`config.mk`:
```
export PLATFORM = asap7
export DESIGN_NAME = ft600_bus_sched
export DESIGN_NICKNAME = d
export VERILOG_FILES = /design/src/rtl/ft600_bus_sched.sv
export SDC_FILE = /design/constraint.sdc
export NUM_CORES = 1
export LEC_CHECK = 0
export ABC_AREA = 1
export BUFFER_PORTS_ARGS = -buffer_cell BUFx4_ASAP7_75t_R
export CORE_MARGIN = 2
export CORE_UTILIZATION = 25
export CORNER = WC
export CTS_BUF_LIST = BUFx8_ASAP7_75t_R
export DETAILED_ROUTE_END_ITERATION = 12
export GPL_TIMING_DRIVEN = 0
export PLACE_DENSITY = 0.49
export SYNTH_ARGS = -nofsm -noshare
export SYNTH_HDL_FRONTEND = slang
export SYNTH_SLANG_ARGS = --single-unit
```
`constraint.sdc`:
```
# times in ps, capacitances in fF
create_clock -name CLK -period 600 [get_ports CLK]
set_input_delay 60 -clock CLK [delete_from_list [all_inputs] [get_ports CLK]]
set_output_delay 60 -clock CLK [all_outputs]
set_load 0.5 [all_outputs]
```
`src/rtl/ft600_bus_sched.sv`:
```
// FT600 245-style synchronous FIFO bus scheduler: arbitrates the shared data bus
// between read bursts (into a 4-deep rx FIFO) and write bursts (from the tx stream).
module ft600_bus_sched #(
    parameter int DATA_W    = 16,
    parameter int MAX_BURST = 256
) (
    input  logic              CLK,
    input  logic              nRST,
    input  logic              usb_rxf_n,
    input  logic              usb_txe_n,
    output logic              usb_oe_n,
    output logic              usb_rd_n,
    output logic              usb_wr_n,
    input  logic [DATA_W-1:0] usb_din,
    output logic [DATA_W-1:0] usb_dout,
    output logic              usb_drive,
    output logic              rx_valid,
    output logic [DATA_W-1:0] rx_data,
    input  logic              rx_ready,
    input  logic              tx_valid,
    input  logic [DATA_W-1:0] tx_data,
    output logic              tx_ready,
    output logic              busy,
    output logic [31:0]       rx_count,
    output logic [31:0]       tx_count
);
    typedef enum logic [2:0] {S_IDLE, S_RD_OE, S_RD, S_WR, S_TURN} state_t;

    localparam logic        DIR_RD    = 1'b0;
    localparam logic        DIR_WR    = 1'b1;
    localparam logic [15:0] BURST_MAX = 16'(MAX_BURST);

    state_t            state_q, state_d;
    logic              last_dir_q, last_dir_d;
    logic [15:0]       burst_q, burst_d;
    logic              oe_n_q, oe_n_d, rd_n_q, rd_n_d, drive_q, drive_d;
    logic [DATA_W-1:0] fifo_mem [4];
    logic [1:0]        wr_ptr_q, wr_ptr_d, rd_ptr_q, rd_ptr_d;
    logic [2:0]        level_q, level_d;
    logic [31:0]       rx_count_q, rx_count_d, tx_count_q, tx_count_d;
    logic              push, pop, tx_xfer, rd_req, wr_req, burst_last;
    logic [2:0]        level_after;

    assign push        = (state_q == S_RD) && !usb_rxf_n;
    assign pop         = (level_q != 3'd0) && rx_ready;
    assign tx_ready    = (state_q == S_WR) && !usb_txe_n;
    assign tx_xfer     = tx_ready && tx_valid;
    assign usb_wr_n    = !((state_q == S_WR) && tx_valid);
    assign usb_dout    = tx_data;
    assign level_after = level_q + {2'b00, push} - {2'b00, pop};
    assign burst_last  = (burst_q + 16'd1) == BURST_MAX;
    // Two free slots guarantee the RD_OE cycle plus the first capture can never overflow.
    assign rd_req      = !usb_rxf_n && (level_q <= 3'd2);
    assign wr_req      = !usb_txe_n && tx_valid;

    always_comb begin
        state_d    = state_q;
        last_dir_d = last_dir_q;
        burst_d    = burst_q;
        case (state_q)
            S_IDLE: begin
                if (rd_req && (!wr_req || last_dir_q == DIR_WR)) begin
                    state_d    = S_RD_OE;
                    last_dir_d = DIR_RD;
                    burst_d    = '0;
                end else if (wr_req) begin
                    state_d    = S_WR;
                    last_dir_d = DIR_WR;
                    burst_d    = '0;
                end
            end
            S_RD_OE: state_d = S_RD;
            S_RD: begin
                if (push) burst_d = burst_q + 16'd1;
                if (usb_rxf_n || (push && burst_last) || level_after == 3'd4) state_d = S_TURN;
            end
            S_WR: begin
                if (tx_xfer) burst_d = burst_q + 16'd1;
                if (usb_txe_n || !tx_valid || (tx_xfer && burst_last)) state_d = S_TURN;
            end
            S_TURN:  state_d = S_IDLE;
            default: state_d = S_IDLE;
        endcase
        oe_n_d     = !(state_d == S_RD_OE || state_d == S_RD);
        rd_n_d     = !(state_d == S_RD);
        drive_d    = (state_d == S_WR);
        wr_ptr_d   = wr_ptr_q + {1'b0, push};
        rd_ptr_d   = rd_ptr_q + {1'b0, pop};
        level_d    = level_after;
        rx_count_d = rx_count_q + {31'd0, push};
        tx_count_d = tx_count_q + {31'd0, tx_xfer};
    end

    always_ff @(posedge CLK) begin
        if (!nRST) begin
            state_q    <= S_IDLE;
            last_dir_q <= DIR_WR;
            burst_q    <= '0;
            oe_n_q     <= 1'b1;
            rd_n_q     <= 1'b1;
            drive_q    <= 1'b0;
            wr_ptr_q   <= '0;
            rd_ptr_q   <= '0;
            level_q    <= '0;
            rx_count_q <= '0;
            tx_count_q <= '0;
        end else begin
            state_q    <= state_d;
            last_dir_q <= last_dir_d;
            burst_q    <= burst_d;
            oe_n_q     <= oe_n_d;
            rd_n_q     <= rd_n_d;
            drive_q    <= drive_d;
            wr_ptr_q   <= wr_ptr_d;
            rd_ptr_q   <= rd_ptr_d;
            level_q    <= level_d;
            rx_count_q <= rx_count_d;
            tx_count_q <= tx_count_d;
        end
    end

    // Storage needs no reset; pointers and level define which entries are live.
    always_ff @(posedge CLK) begin
        if (push) fifo_mem[wr_ptr_q] <= usb_din;
    end

    assign usb_oe_n  = oe_n_q;
    assign usb_rd_n  = rd_n_q;
    assign usb_drive = drive_q;
    assign rx_valid  = (level_q != 3'd0);
    assign rx_data   = fifo_mem[rd_ptr_q];
    assign busy      = (state_q != S_IDLE);
    assign rx_count  = rx_count_q;
    assign tx_count  = tx_count_q;
endmodule

```
==> results.cfg <==
[run_status]
run_status = completed

[logic_synthesis]
ys_ff_latch = 158
yosysTopAreaCell = DFFHQNx1
ys_warn_count = 1
synthDistinctLibCells = 35
syn_area_um2 = 119
yosys-top-cells-area = DFFHQNx1, AO21x1, NAND2x1, NOR2x1, OA21x2
syn_inst = 984
postSynthAreaPerCell_um2 = 0.121
seq_area_frac_synth_pct = 38.8
synth_top_cell_area_share_pct = 38.8
syn_nets = 1023

[setup_path]
cpMostUsedCell = INVx1
criticalPathCategory = reg2reg
worstPathRequired_ps = 689
critPathArrivalTime_ps = 659
cp.buffers_inverters = 5
cpLargestDelayFamily = simple AND/OR/NAND/NOR gates
crit_start = state_q[1]$_SDFF_PN0_
r2r_slack_ps = 30
crit_fanout = 6
slowest_delay_ps = 85
crit_path_top_delay_cell = DFFHQNx1
start_kind = flop
timing.rr.start = state_q[1]$_SDFF_PN0_
cp-end-kind = flop
crit_chain = INVx1 -> AND4x2 -> NAND2x1 -> INVx1 -> OAI21x1 -> INVx1 -> FAx1 -> INVx1 -> NOR2x1 -> AOI21x1 -> OAI21x1 -> NOR2x2 -> INVx2 -> AOI21x1 -> AOI21x1

[floorplanning]
initial_core_util_pct = 25.3
std_cell_rows = 80
core-area_um2 = 469
die_h_um = 25.8
io_pins = 141
dieWidth_um = 25.8
die-area_um2 = 665

[min_path]
hp-class = in2reg
min_from = usb_din[7]

[place]
pre_cts_ws_ps = -14.4
dp_hpwl_um = 2300
place.gp.congestion = 0.551
dpl.cell_count = 1268
io_buffer_count = 124
placed_area_um2 = 136

[clock_tree]
cts_sinks = 158
clk_pin_slew_worst_paths_ps = 26
clockBufferDepth = 2
hold_buffers = 0
tritoncts = built
htreeDepth = 4
cts_resized = 0
clock-root-buffer = BUFx8
clk_latency_ps = 97
cts_buffers = 17

[detailed_routing]
drt-initial-drc-count = 127
wl_m2_um = 1240
route.vias.total = 8487
first_pass_iters = 4
antenna_left = 0
routedWlPerCell_um = 2.30
wl_m4_um = 266
viasPerCell = 6.50
drt_wl_total_um = 3010
drc = 0
wl_m3_um = 1360
top_layer_used = M5

[power]
peakVddDrop_v = 0.00258
comb_power_share_pct = 33.1
power_switching_mw = 0.225
p_leak_nw = 1900
clkPwrFrac_pct = 24.1
seq_power_share_pct = 42.8
fin_total_pwr_mw = 0.759
power_density_nw_per_um2 = 5400
p_sw_share_pct = 29.7
internal_power_mw = 0.532

[layout]
n_fill_cell = 2193
post_route_cells_drive_above_1_share_pct = 31.2
fin_nets = 1171
final_cells = 1305
diodes = 0
syn_to_final_growth_pct = 18.5
stdcell_area_um2 = 141

[timing]
fmax_ghz = 1.75
slew_headroom_pct = 64.4
finalClockSkew_ps = 6.50
setup_tns_ps = 0
hold_viol_final = 0
rsz0062_at_grt = no
drv_slew = 0
finalCriticalPeriod_ps = 570
worst_slack_ps = 29.6
fin_crit_sh_pct = 95.1
tightest_slew_ps = 114
finalSetupViolCount = 0

[grt]
grt_use_total_pct = 5.52
grt_pass1_wl_um = 4550
grt_max_degree = 17
overflow = 0
grt_pass1_vias = 7990

[flow_run]
maxCapViolations = 0
power by group through the flow:
stage               Combinational [mW]  Sequential (mW)  Clock, mW
floorplan                        0.178            0.332          0
global placement                 0.250            0.335          0
detailed placement               0.250            0.334          0
CTS                              0.254            0.325      0.188
global route                     0.267            0.326      0.197
finish                           0.251            0.325      0.183
stage by stage:
stage,util [%],hold slack (ps)
2_1_floorplan,-,72.7
5_1_grt,30.0,0.0304
6_report,30.0,10.4
4_1_cts,29.9,4.38
3_5_place_dp,29.0,86.8
3_3_place_gp,29.0,85.3
state kept, by name, indices dropped and copies added, names as in the netlist, 2 cells and up:
register  flops
tx_count     32
state_q       3
burst_q      16
level_q       3
wr_ptr_q      2
rd_ptr_q      2
rx_count     32
fifo_mem     64
final timing paths:
path	to	depth (start not counted)
max	usb_oe_n$_SDFF_PN1_	15
min	fifo_mem[2][7]$_DFFE_PP_	2
max reg2reg	usb_oe_n$_SDFF_PN1_	15
min reg2reg	rx_count[16]$_SDFF_PN0_	1
cells in the mapped netlist, drive strengths merged:
cell    count
OR4         1
NAND2     109
NOR3        8
BUF        60
OAI21      19
AOI221      1
AOI21      25
OR3         7
NOR2      104
AND3       70
OA211       8
AO21      123
OA21       63
AO22        3
AND5        7
XNOR2       1
FA          1
DFFHQN    158
OR2         1
NAND3      16
AND2       35
AND4       10
INV       137
XOR2        8
AO32        7
AOI211      2
layer usage:
metal | vias up | global-route usage [%]
M2 | 4545 | 11.8
M5 | 0 | 2.24
M6 | 0 | 0
M1 | 3482 | -
M3 | 351 | 10.2
M4 | 109 | 2.91
M7 | - | 0
final cells by class:
class | instances | area [µm²] | share of cell area (%)
buffer | 60 | 4.46 | 3.17
clock buffer | 19 | 3.32 | 2.37
clock inverter | 13 | 0.904 | 0.643
inverter | 137 | 6.14 | 4.37
multi-input combinational | 629 | 62.0 | 44.1
sequential | 158 | 46.1 | 32.8
tap | 160 | 4.67 | 3.32
timing repair buffer | 129 | 13.0 | 9.26
logic make-up after synthesis:
logic type,count (synthesis),share of synthesized area (%)
xor gates and xnor gates,9,1.22
AOI/OAI and AO/OA,251,21.1
buffers and inverters,197,8.94
DFF,158,38.8
and+or+nand+nor,368,29.7
adders and majority gates,1,0.172
cells in the final DEF (no fill, tap or decap), drive strengths merged, types with 2 or more instances in the layout:
cell type,Yosys,routed
BUF,60,208
DFFHQN,158,158
INV,137,150
AO21,123,123
NAND2,109,109
NOR2,104,104
AND3,70,70
OA21,63,63
AND2,35,35
AOI21,25,25
OAI21,19,19
NAND3,16,16
AND4,10,10
XOR2,8,8
OA211,8,8
NOR3,8,8
OR3,7,7
AND5,7,7
AO32,7,7
AO22,3,3
AOI211,2,2
repair_timing:
item / CTS / global route
setup buffers: 2 / 3
pin swaps: 1 / 1
endpoints found under the setup margin: 4 / 4
Note: power is estimated with default switching activity, not from simulation.
